==> config.mk <==
export PLATFORM = asap7
export DESIGN_NAME = load_store_unit
export DESIGN_NICKNAME = d
export VERILOG_FILES = /design/src/rtl/load_store_unit.sv
export SDC_FILE = /design/constraint.sdc
export NUM_CORES = 1
export LEC_CHECK = 0
export BUFFER_PORTS_ARGS = -buffer_cell BUFx2_ASAP7_75t_R
export CAP_MARGIN = 30
export CORE_MARGIN = 0.5
export CORE_UTILIZATION = 35
export CORNER = BC
export DETAILED_ROUTE_END_ITERATION = 16
export REMOVE_ABC_BUFFERS = 1
export SLEW_MARGIN = 20
export SYNTH_ARGS = -nofsm -noshare
export SYNTH_HDL_FRONTEND = slang
export SYNTH_SLANG_ARGS = --single-unit
==> constraint.sdc <==
# times in ps, capacitances in fF
create_clock -name clk -period 260 [get_ports clk]
set_clock_uncertainty 15 [all_clocks]
set_input_delay 0 -clock clk [delete_from_list [all_inputs] [get_ports clk]]
set_output_delay 0 -clock clk [all_outputs]
set_load 5 [all_outputs]
==> src/rtl/load_store_unit.sv <==
// load_store_unit: core-side initiator for the req/gnt/rvalid data memory port.
//   Accepts one load/store from the execute stage, generates byte enables,
//   lane-replicated write data and a word-aligned address, and returns
//   sign/zero-extended load data or store completion with a one-cycle lsu_done.
// Ports:
//   clk, reset_n (async, active-low)
//   core side: lsu_valid/lsu_ready handshake, lsu_we, lsu_fun3, lsu_addr, lsu_wdata;
//              lsu_done pulse with lsu_rdata and lsu_err
//   memory side: mem_req/mem_gnt, mem_we, mem_be, mem_addr, mem_wdata; mem_rvalid/mem_rdata
// Parameters: WIDTH (32 only), TIMEOUT (max WAIT_RESP cycles, 0 disables)
// Configuration: define LSU_MISALIGN_TRAP_EN to fault misaligned half/word accesses;
//   otherwise they are forced down to natural alignment.
module load_store_unit #(
  parameter int WIDTH   = 32,
  parameter int TIMEOUT = 255
) (
  input  logic             clk,
  input  logic             reset_n,
  input  logic             lsu_valid,
  output logic             lsu_ready,
  input  logic             lsu_we,
  input  logic [2:0]       lsu_fun3,
  input  logic [WIDTH-1:0] lsu_addr,
  input  logic [WIDTH-1:0] lsu_wdata,
  output logic             lsu_done,
  output logic [WIDTH-1:0] lsu_rdata,
  output logic             lsu_err,
  output logic             mem_req,
  input  logic             mem_gnt,
  output logic             mem_we,
  output logic [3:0]       mem_be,
  output logic [WIDTH-1:0] mem_addr,
  output logic [WIDTH-1:0] mem_wdata,
  input  logic             mem_rvalid,
  input  logic [WIDTH-1:0] mem_rdata
);
  typedef enum logic [1:0] {IDLE, REQ, WAIT_RESP, DONE} state_t;
  state_t state, state_next;
  logic [2:0]       fun3_q;
  logic [1:0]       off_q;
  logic [15:0]      cnt;
  logic [WIDTH-1:0] rdata_q;
  logic             err_q;
  logic             accept, legal, fault, timeout;
  logic [1:0]       off;
  logic [3:0]       be;
  logic [WIDTH-1:0] rep, shifted, ext;

  assign accept = state == IDLE && lsu_valid;
  assign legal  = lsu_we ? (lsu_fun3 == 3'b000 || lsu_fun3 == 3'b001 || lsu_fun3 == 3'b010)
                         : !(lsu_fun3 == 3'b011 || lsu_fun3[2:1] == 2'b11);
`ifdef LSU_MISALIGN_TRAP_EN
  logic misalign;
  assign misalign = (lsu_fun3[1:0] == 2'b01 && lsu_addr[0]) ||
                    (lsu_fun3[1:0] == 2'b10 && lsu_addr[1:0] != 2'b00);
  assign fault = !legal || misalign;
`else
  assign fault = !legal;
`endif

  // Byte offset after forcing natural alignment (only matters when not trapping)
  assign off = lsu_fun3[1] ? 2'b00 : lsu_fun3[0] ? {lsu_addr[1], 1'b0} : lsu_addr[1:0];
  assign be  = lsu_fun3[1] ? 4'b1111 : lsu_fun3[0] ? (off[1] ? 4'b1100 : 4'b0011) : 4'b0001 << off;
  assign rep = lsu_fun3[1] ? lsu_wdata : lsu_fun3[0] ? {2{lsu_wdata[15:0]}} : {4{lsu_wdata[7:0]}};

  // fun3[2] set means unsigned (LBU/LHU): suppress sign extension
  assign shifted = mem_rdata >> {off_q, 3'b000};
  assign ext = fun3_q[1] ? mem_rdata
             : fun3_q[0] ? {{16{!fun3_q[2] && shifted[15]}}, shifted[15:0]}
                         : {{24{!fun3_q[2] && shifted[7]}}, shifted[7:0]};

  // Fires in the cycle the counter would reach TIMEOUT; rvalid in that cycle still wins
  assign timeout = TIMEOUT != 0 && 32'(cnt) + 32'd1 == 32'(TIMEOUT);

  always_ff @(posedge clk or negedge reset_n)
    if (!reset_n) state <= IDLE;
    else state <= state_next;

  always_comb begin
    state_next = state;
    case (state)
      IDLE:      if (lsu_valid) state_next = fault ? DONE : REQ;
      REQ:       if (mem_gnt) state_next = WAIT_RESP;
      WAIT_RESP: if (mem_rvalid || timeout) state_next = DONE;
      DONE:      state_next = IDLE;
      default:   state_next = IDLE;
    endcase
  end

  assign lsu_ready = state == IDLE;
  assign mem_req   = state == REQ;
  assign lsu_done  = state == DONE;
  assign lsu_rdata = lsu_done ? rdata_q : '0;
  assign lsu_err   = lsu_done && err_q;

  always_ff @(posedge clk or negedge reset_n)
    if (!reset_n) begin
      cnt       <= '0;
      fun3_q    <= '0;
      off_q     <= '0;
      rdata_q   <= '0;
      err_q     <= 1'b0;
      mem_we    <= 1'b0;
      mem_be    <= '0;
      mem_addr  <= '0;
      mem_wdata <= '0;
    end else begin
      cnt <= state == WAIT_RESP ? cnt + 16'd1 : '0;
      if (accept) begin
        err_q   <= fault;
        rdata_q <= '0;
        fun3_q  <= lsu_fun3;
        off_q   <= off;
        if (!fault) begin
          mem_we    <= lsu_we;
          mem_be    <= be;
          mem_addr  <= {lsu_addr[WIDTH-1:2], 2'b00};
          mem_wdata <= rep;
        end
      end
      if (state == WAIT_RESP && mem_rvalid) begin
        rdata_q <= mem_we ? '0 : ext;
        err_q   <= 1'b0;
      end else if (state == WAIT_RESP && timeout) begin
        rdata_q <= '0;
        err_q   <= 1'b1;
      end
    end
endmodule

After elaboration in Yosys (flattened, before gate mapping)

Index checks and enable logic that the tools add are counted.

Bits in registers: 123
Input bits: 105
Output and inout bits: 105
Logic and storage cells: 67

$add $sub $neg: 2
Eq/ne operators: 11
Shift-type cells: 2
Mux-type cells: 24
Reductions and logical operators: 18

Operators with widths:

| kind                                                   | number |
|---|---|
| two-way mux 32 bit                                     | 9 |
| >> shifter 32 x 5 -> 16 bit                            | 1 |
| adder 16 x 1 -> 17 bit (second input constant)         | 1 |
| equality test 17 x 8 -> 1 bit (second input constant)  | 1 |
| adder 16 x 1 -> 16 bit (second input constant)         | 1 |
| two-way mux 16 bit                                     | 1 |
| two-way mux 4 bit                                      | 3 |
| two-way mux 2 bit                                      | 5 |
| case mux 2 bit (4 select lines)                        | 1 |
| equality test 2 bit (second input constant)            | 3 |
| equality test 3 x 2 -> 1 bit (second input constant)   | 2 |
| logical AND 1 bit                                      | 6 |
| two-way mux 1 bit                                      | 5 |
| logical OR 1 bit                                       | 4 |
| inequality test 2 bit (second input constant)          | 2 |
| << shifter 1 x 2 -> 4 bit (first input constant)       | 1 |
| equality test 3 x 1 -> 1 bit (second input constant)   | 1 |
| zero test 1 bit                                        | 3 |
| zero test 3 bit                                        | 1 |
| AND reduction 3 bit                                    | 1 |
| nonzero test 3 bit                                     | 1 |
| equality test 2 x 1 -> 1 bit (second input constant)   | 1 |
| zero test 2 bit                                        | 1 |
| inequality test 2 x 1 -> 1 bit (second input constant) | 1 |
| AND reduction 2 bit                                    | 1 |

Depth between registers and ports, before layout

Gate-level depths: netlist (run 1).

Word-level depth: 8
Depth in mapped cells: 8
Mapped depth without buffers: 6

Least setup slack after synthesis (run 1)

No wires, ideal clock.

Path kind: register to register
Start point: reg cnt[0]
End point: reg rdata_q[28]
Setup time: 14.8 ps
Data arrival time: 260.9 ps
Required time: 230.2 ps
Slack: -30.8 ps
Cell stages (with the launch flop): 9
Buffers on the path: 2
Period minus slack after synthesis: 290.8 ps
Path through: DFFASRHQNx1 OR5x1 BUFx6f OR3x2 OR5x1 XNOR2x1 NAND3x2 BUFx6f AO32x2

Cells in the longest elaborated chain, start to end: 5
Elaborated cells between the ends (all ways): 6
Classes of those cells: 1 x add/sub; 1 x eq/ne; 2 x mux; 2 x reduce/logical

RTL lines:

| element                         | RTL line | text |
|---|---|---|
| start, declared                 | 41       | `logic [15:0] cnt;` |
| start signal, assigned          | 108      | `cnt <= state == WAIT_RESP ? cnt + 16'd1 : '0;` |
| adder 16 x 1 -> 17 bit *        | 73       | `assign timeout = TIMEOUT != 0 && 32'(cnt) + 32'd1 == 32'(TIMEOUT);` |
| equality test 17 x 8 -> 1 bit * | 73       |  |
| logical AND 1 bit *             | 124      | `end else if (state == WAIT_RESP && timeout) begin` |
| two-way mux 32 bit              | 124      |  |
| two-way mux 32 bit              | 121      | `if (state == WAIT_RESP && mem_rvalid) begin` |
| end signal, assigned            | 122      | `rdata_q <= mem_we ? '0 : ext;` |
| end, declared                   | 42       | `logic [WIDTH-1:0] rdata_q;` |

Every way passes the cells marked *; elsewhere a longest branch is shown, timed or not.
A chain may end at the register's enable or synchronous reset.

Worst setup path after layout (run 1)

Start point: reg cnt[0]
End point: reg rdata_q[7]

The elaborated chain is that of the path after synthesis.

==> impl_metrics.ini, run 1 <==
[status]
status = finished, violations left
violations = hold timing, setup timing

[layout]
syn2layout_area_growth_pct = 66.2
drive_gt1_frac = 0.607
fillers = 1443
fin_nets = 1711
post-route-cell-area_um2 = 170
finalNonFillerCells = 1745
antenna_cells = 0

[pwr]
pwr_density_cell_nw_per_um2 = 26400
peakVddDrop_uv = 7670
power_mw = 4.49
power_leakage_nw = 94.3

[routing]
routed_wl_um = 3020
drcViolationCount = 0
wl_per_cell_um = 1.73
ant_nets = 0
num_vias = 10516
firstDrtPassIters = 4
drtIter0Drc = 155
via_per_inst = 6.03

[timing]
hold_viol_final = 1
fin_ws_ps = -3.05
hold_slack_ps = -0.167
fin_crit_ps = 263
rsz0062_at_grt = true
fmax_mhz = 3800
min_period_over_period = 1.01
slew_viol_final = 0
worst_pin_slew_ps = 152
setup_viol = 22
relSlewSlack = 0.525

[logic_synthesis]
ys.flop_type = DFFASRHQNx1
synth_compound_area_frac = 0.244
synth_warnings = 1
syn_area_um2 = 102
async_flop_share = 1.00
synth_cell_types = 39
avgSynthCellArea_um2 = 0.136
synth_cells = 754
synth_top_area_cell = DFFASRHQNx1
synth_top_cells_by_count = DFFASRHQNx1 (123), INVx1 (113), AO21x1 (88)
ys_top_cells_by_area = DFFASRHQNx1 (46%), AO21x1 (7.5%), AND2x2 (6.0%), INVx1 (4.8%), NOR2x1 (4.0%)
synth_comb_area_leader = compound AO/OA/AOI/OAI gates
synth-xor-area-share = 0.00485
synth_top_area_frac = 0.456
yosys.area_share.simple = 0.204
synthAdderAreaFrac = 0
synth-seq-area-share = 0.456
ys_ff_latch = 123
synth.most_common_cell = DFFASRHQNx1

[cts]
clk_latency_ps = 61
cts-htree-levels = 4
cts_made_buffers = 17
clock_path_buffers = 2
ctsRootBufferMaster = BUFx4
cts_num_sinks = 123
cts_tree = done
path_clk_slew_ps = 15

[setup_path]
critPathLaunchType = register
end_kind = register
cp.buffers_inverters = 1
cpLargestDelayFamily = simple AND/OR/NAND/NOR gates
crit_path_max_incr_delay_ps = 42
cp_data_required_time_ps = 290
cpMostUsedCell = OR5x1
critPathKind = register to register
crit_fanout = 12
crit_path_top_delay_cell = DFFASRHQNx1
critical_path.cell_chain = OR5x1 -> OR3x2 -> OR5x1 -> XNOR2x1 -> NAND3x2 -> BUFx6f -> AO32x2
cp.arrival_ps = 293

[global_routing]
grt_max_degree = 46
grt_pass1_wl_um = 4260
grt-ovfl-total = 0
grtUsageTotal = 0.102
grt_pass1_vias = 8765

[floorplanning]
rows = 63
die-area_um2 = 327
initial_core_util = 0.353
core_area_um2 = 289
die_h_um = 18.1
io_pins = 210
fp.dieW_um = 18.1

[placement]
post-place-cells = 1204
hpwlAfterDp_um = 1780
dp_slack_ps = -9.69
gp_congestion = 0.567
placed_area_um2 = 127
port_buffers = 207

[run]
cap_violations = 0

[min_path]
hp-class = primary input to register
==> stage by stage <==
step | TNS [ps] | util
after floorplan | -4825 | -
after global placement | -223 | 0.439
after detailed placement | -267 | 0.439
after CTS | -112 | 0.522
after global routing | -239 | 0.587
final | -29.6 | 0.587
==> worst reg2reg max path, stage by stage, from the launching register on <==
cell and delay, ps:
DFFASRHQNx1 42, OR5x1 42, OR3x2 29, OR5x1 33, XNOR2x1 24, NAND3x2 19, BUFx6f 20, AO32x2 23
==> worst paths after layout <==
kind,from,to,slack [ps],depth (start not counted)
worst max register to register,cnt[0],rdata_q[7],-3,7
worst min-delay path,lsu_wdata[8],mem_wdata[24],-0.2,8
worst max-delay path,cnt[0],rdata_q[7],-3,7
worst min register to register,mem_wdata[13],mem_wdata[13],35,2
max in group asynchronous,reset_n,state[1],112,8
min in group asynchronous,reset_n,mem_addr[9],9,7
==> power breakdown <==
group          leakage, nW  switching, mW  internal, mW
clock                 4.65          0.358         0.449
combinational         75.9           1.30          1.19
sequential            13.8          0.161          1.03
==> placed cells by master, fill, tap and decap left out, drive strengths merged, types with 7 or more instances in the layout <==
master     instances
OR3               17
DFFASRHQN        123
INV              124
BUF              784
AO22              18
AOI22              7
OA211             28
OAI21             12
TIEHI            123
AND3              16
AO32              31
OR2               28
OA21              22
NAND2             39
AND2              70
AO21              89
AOI21             18
NOR2              47
==> kinds of logic after synthesis <==
kind of cell	Yosys count
and+or+nand+nor	229
buffers and inverters	168
other	2
DFF	123
xor gates and xnor gates	3
AOI/OAI and AO/OA	229
==> layout make-up <==
class / count / area (um^2) / area share
Clock buffer: 19 / 3.83 / 0.0226
Clock inverter: 13 / 1.68 / 0.00987
Inverter: 113 / 4.94 / 0.0291
Multi-Input combinational cell: 461 / 46.5 / 0.274
Sequential cell: 123 / 46.6 / 0.274
Tap cell: 126 / 3.67 / 0.0216
Tie cell: 125 / 5.47 / 0.0322
Timing Repair Buffer: 765 / 57.2 / 0.337
==> repair_timing <==
action,in CTS,in global routing
hold buffers,249,257
pin swaps,7,2
endpoints found under the hold margin,230,102
cloned,1,0
gates resized for setup,3,0
setup buffers,2,0
setup endpoints to repair,33,33
==> state kept, by name, indices dropped and copies added, names as in the netlist <==
name / count
cnt: 16
mem_we: 1
mem_wdata: 32
err_q: 1
mem_be: 4
mem_addr: 30
fun3_q: 3
off_q: 2
rdata_q: 32
state: 2
==> per-layer routing <==
metal | vias to the layer above | global-route usage | routed length, um | share of wire
M7 | - | 0 | 0 | 0
M6 | 0 | 0 | 0 | 0
M5 | 0 | 0.0218 | 61 | 0.020
M4 | 109 | 0.0387 | 354 | 0.12
M3 | 706 | 0.204 | 1510 | 0.50
M2 | 5614 | 0.234 | 1090 | 0.36
M1 | 4087 | - | - | -
Note: power is estimated with default switching activity, not from simulation.
==> inputs of run 2 (changes only) <==
--- a/config.mk
+++ b/config.mk
@@ -7,7 +7,6 @@
 export LEC_CHECK = 0
 export BUFFER_PORTS_ARGS = -buffer_cell BUFx2_ASAP7_75t_R
 export CAP_MARGIN = 30
-export CORE_MARGIN = 0.5
 export CORE_UTILIZATION = 35
 export CORNER = BC
 export DETAILED_ROUTE_END_ITERATION = 16
==> impl_metrics.ini, run 2 (same netlist as run 1, synthesis figures left out) <==
[timing]
worst_pin_slew_ps = 205
rsz0062_at_grt = true
min_period_over_period = 1.03
slew_viol_final = 0
setup_viol = 31
hold_viol_final = 0
fin_crit_ps = 267
fmax_mhz = 3750
relSlewSlack = 0.359
fin_tns_setup_ps = -78.4
fin_ws_ps = -6.93

[layout]
final_common_cell = BUFx2
syn2layout_area_growth_pct = 65.1
post-route-cell-area_um2 = 169
finalNonFillerCells = 1739
fin_nets = 1705
antenna_cells = 0
drive_gt1_frac = 0.605
layout_common_cells = BUFx2 (706), DFFASRHQNx1 (123), TIEHIx1 (123), INVx1 (113), AO21x1 (88)
biggestRegsByFlops = mem_wdata (32), rdata_q (32), mem_addr (30)

[setup_path]
crit_fanout = 9
crit_path_top_delay_cell = DFFASRHQNx1
crit_path_max_incr_delay_ps = 43
cpLargestDelayFamily = simple AND/OR/NAND/NOR gates
cp_data_required_time_ps = 290
r2r_slack_ps = -7
cp.buffers_inverters = 3
critical_path.cell_chain = OR5x1 -> BUFx3 -> NAND2x1 -> AND5x1 -> AND5x2 -> NAND3x2 -> BUFx6f -> BUFx3 -> AOI221x1
critPathLaunchType = register
end_kind = register
cpMostUsedCell = BUFx3
cp.arrival_ps = 297
critPathKind = register to register

[global_routing]
grt_max_degree = 52
grt-ovfl-total = 0
grt_pass1_vias = 8963
grtUsageTotal = 0.0942
grt_pass1_wl_um = 4400

[floorplanning]
die_h_um = 19.1
core_area_um2 = 290
initial_core_util = 0.352
fp.dieW_um = 19.1
rows = 63
io_pins = 210
die-area_um2 = 364

[routing]
ant_nets = 0
num_vias = 10604
m4WireLength_um = 393
firstDrtPassIters = 4
wl_per_cell_um = 1.82
wl_m2_um = 1150
routed_wl_um = 3160
drcViolationCount = 0
via_per_inst = 6.10
drtIter0Drc = 170
wl_m3_um = 1530

[pwr]
comb_power_share = 0.557
sw_frac_of_total = 0.403
p_clk_frac = 0.176
power_switching_mw = 1.80
power_leakage_nw = 93.4
seqPwrFrac = 0.267
peakVddDrop_uv = 9600
pwr_density_cell_nw_per_um2 = 26500
p_int_mw = 2.67

[cts]
ctsRootBufferMaster = BUFx4
cts_num_sinks = 123
cts_made_buffers = 17
path_clk_slew_ps = 11
clock_path_buffers = 2
clk_latency_ps = 61
cts_tree = done
cts-htree-levels = 4

[status]
violations = setup timing
status = finished, violations left

[placement]
placed_area_um2 = 127
gp_congestion = 0.557
hpwlAfterDp_um = 1850
post-place-cells = 1202
port_buffers = 207

[min_path]
hp-class = primary input to register

[run]
cap_violations = 0
==> run 2: stage by stage <==
step	setup WS, ps	util	hold slack (ps)	power (mW)
2_1_floorplan	-81.4	-	-31.9	2.72
3_3_place_gp	-5.24	0.436	2.99	3.27
3_5_place_dp	-7.49	0.436	3.20	3.28
4_1_cts	-6.00	0.518	-50.6	4.32
5_1_grt	-12.8	0.581	-0.0605	4.62
6_report	-6.93	0.581	1.41	4.47
==> run 2: worst register-to-register path, stage delays in order (launching register included) <==
cell and delay [ps]:
DFFASRHQNx1 43, OR5x1 40, BUFx3 20, NAND2x1 10, AND5x1 32, AND5x2 33
NAND3x2 12, BUFx6f 18, BUFx3 18, AOI221x1 10
==> run 2: path summary, 6_finish.rpt <==
| check | start | endpoint | depth (start not counted) |
|---|---|---|---|
| max in group asynchronous | reset_n | mem_addr[19] | 7 |
| min in group asynchronous | reset_n | mem_addr[12] | 6 |
| worst min-delay path | lsu_wdata[15] | mem_wdata[31] | 8 |
| worst max register to register | cnt[3] | err_q | 9 |
| worst min register to register | mem_be[2] | mem_be[2] | 2 |
| worst max-delay path | cnt[3] | err_q | 9 |
==> run 2: layout make-up <==
cell class,count,area (um^2)
fillers,1428,121
clock buffers,20,3.95
flip-flops and latches,123,46.6
multi-input cells,461,46.4
well taps,126,3.67
repair buffers,759,56.6
clock inverters,12,1.05
tie cells,125,5.47
inverters,113,4.94
==> run 2: per-layer routing <==
layer	track usage	vias up	part of all wire
M1	-	4074	-
M2	0.212	5710	0.36
M3	0.185	716	0.48
M4	0.0456	104	0.12
M5	0.0198	0	0.029
M6	0	0	0
M7	0	-	0
==> run 2: what timing repair did <==
action | 4_1_cts | 5_1_grt
cloned | 1 | 0
pin swaps | 3 | 0
hold buffers | 249 | 251
setup endpoints to repair | 34 | 55
hold endpoints to repair | 230 | 101
gates resized for setup | 2 | 0
setup buffers | 2 | 2
==> run 2: power by group through the flow <==
stage	registers, mW	clock network (mW)	logic (mW)
CTS	1.19	0.794	2.33
detailed placement	1.20	0	2.07
global placement	1.20	0	2.07
floorplan	1.23	0	1.48
finish	1.20	0.785	2.49
global route	1.21	0.816	2.59
==> inputs of run 3 (changes only) <==
--- a/config.mk
+++ b/config.mk
@@ -10,6 +10,7 @@
 export CORE_UTILIZATION = 35
 export CORNER = BC
 export DETAILED_ROUTE_END_ITERATION = 16
+export RECOVER_POWER = 25
 export REMOVE_ABC_BUFFERS = 1
 export SLEW_MARGIN = 20
 export SYNTH_ARGS = -nofsm -noshare
==> impl_metrics.ini, run 3 (same netlist as run 1, synthesis figures left out) <==
[floorplanning]
die_h_um = 19.1
rows = 63
die-area_um2 = 364
core_area_um2 = 290
io_pins = 210
initial_core_util = 0.352
fp.dieW_um = 19.1

[routing]
via_per_inst = 6.09
num_vias = 10596
drcViolationCount = 0
wl_per_cell_um = 1.82
routed_wl_um = 3160
drtIter0Drc = 170
ant_nets = 0
firstDrtPassIters = 4

[setup_path]
critical_path.cell_chain = OR5x1 -> BUFx3 -> NAND2x1 -> AND5x1 -> AND5x2 -> NAND3x2 -> BUFx6f -> BUFx3 -> AOI221x1
critPathKind = register to register
cp_data_required_time_ps = 290
cpLargestDelayFamily = simple AND/OR/NAND/NOR gates
crit_path_top_delay_cell = DFFASRHQNx1
crit_path_max_incr_delay_ps = 43
cp.buffers_inverters = 3
end_kind = register
cp.arrival_ps = 297
crit_fanout = 9
critPathLaunchType = register
cpMostUsedCell = BUFx3

[cts]
cts-htree-levels = 4
clock_path_buffers = 2
cts_tree = done
cts_num_sinks = 123
ctsRootBufferMaster = BUFx4
path_clk_slew_ps = 11
clk_latency_ps = 61
cts_made_buffers = 17

[status]
violations = setup timing
status = finished, violations left

[timing]
min_period_over_period = 1.03
relSlewSlack = 0.359
hold_slack_ps = 1.42
fmax_mhz = 3750
fin_crit_ps = 267
setup_viol = 31
slew_viol_final = 0
rsz0062_at_grt = true
worst_pin_slew_ps = 205
fin_ws_ps = -6.93
hold_viol_final = 0

[pwr]
peakVddDrop_uv = 9600
comb_power_share = 0.557
power_leakage_nw = 93.3
p_clk_frac = 0.176
sw_frac_of_total = 0.403
p_int_mw = 2.67
power_switching_mw = 1.80
seqPwrFrac = 0.267
power_mw = 4.47
pwr_density_cell_nw_per_um2 = 26500

[placement]
port_buffers = 207
gp_congestion = 0.557
hpwlAfterDp_um = 1850

[run]
cap_violations = 0

[global_routing]
m3_usage = 0.185
m4_usage = 0.0456
grt_max_degree = 52
busiest_layer = M2
grt_pass1_vias = 8963
use_m2 = 0.212
grt_pass1_wl_um = 4400
grt-ovfl-total = 0
grtUsageTotal = 0.0942

[layout]
layout_common_cells = BUFx2 (711), DFFASRHQNx1 (123), TIEHIx1 (123), INVx1 (113), AO21x1 (88)
syn2layout_area_growth_pct = 65.0
fillers = 1432
final_common_cell = BUFx2
drive_gt1_frac = 0.605
antenna_cells = 0
biggestRegsByFlops = mem_wdata (32), rdata_q (32), mem_addr (30)
fin_nets = 1705

[min_path]
hp-class = primary input to register
-- run 3: changes by cell type in the layout (fill, tap and decap cells not counted) --
cell | previous run | this run
BUFx3 | 44 | 40
BUFx2 | 706 | 711
BUFx6f | 9 | 8
-- run 3: repair_timing --
item                                    CTS  global route
setup buffers                             2             2
endpoints found under the setup margin   34            55
hold buffers                            249           251
gates cloned                              1             0
hold endpoints to repair                230           101
resized for setup                         2             0
pin swaps                                 3             0
-- run 3: final timing paths --
check / start / to / slack [ps] / depth (start not counted)
setup / recovery: cnt[3] / err_q / -7 / 9
hold / removal: lsu_wdata[15] / mem_wdata[31] / 1 / 8
setup reg to reg: cnt[3] / err_q / -7 / 9
hold reg to reg: mem_be[2] / mem_be[2] / 33 / 2
max in group asynchronous: reset_n / mem_addr[19] / 168 / 7
min in group asynchronous: reset_n / mem_addr[12] / 3 / 6
-- run 3: routing by layer --
metal | up-vias | routed length (um)
M7 | - | 0
M6 | 0 | 0
M5 | 0 | 92
M4 | 104 | 393
M3 | 716 | 1530
M2 | 5702 | 1150
M1 | 4074 | -
-- run 3: layout make-up --
cell class / instances / area, um^2 / area share
clock inverters: 12 / 1.05 / 0.00622
multi-input cells: 461 / 46.4 / 0.275
tie cells: 125 / 5.47 / 0.0324
well taps: 126 / 3.67 / 0.0218
repair buffers: 759 / 56.5 / 0.335
flip-flops and latches: 123 / 46.6 / 0.276
inverters: 113 / 4.94 / 0.0293
clock buffers: 20 / 3.95 / 0.0234
-- run 3: power by group through the flow --
stage / sequential, mW / combinational, mW / clock (mW)
6_report: 1.20 / 2.49 / 0.785
5_1_grt: 1.21 / 2.59 / 0.816
4_1_cts: 1.19 / 2.33 / 0.794
2_1_floorplan: 1.23 / 1.48 / 0
3_5_place_dp: 1.20 / 2.07 / 0
3_3_place_gp: 1.20 / 2.07 / 0
-- run 3: stage by stage --
| stage | instances | setup slack, ps | utilization | cell area [um^2] | TNS (ps) |
|---|---|---|---|---|---|
| final | 1739 | -6.93 | 0.581 | 169 | -78.1 |
| after global routing | 1739 | -12.8 | 0.581 | 169 | -288 |
| after CTS | 1486 | -6.00 | 0.518 | 150 | -76.4 |
| after detailed placement | 1202 | -7.49 | 0.436 | 127 | -135 |
| after global placement | 1202 | -5.24 | 0.436 | 127 | -53.4 |
| after floorplan | 822 | -81.4 | - | 103 | -4825 |
-- run 3: worst reg2reg max path, stage delays in order, from the launching register on --
cell and delay [ps]:
DFFASRHQNx1 43, OR5x1 40, BUFx3 20, NAND2x1 10, AND5x1 32, AND5x2 33, NAND3x2 12, BUFx6f 18
BUFx3 18, AOI221x1 10
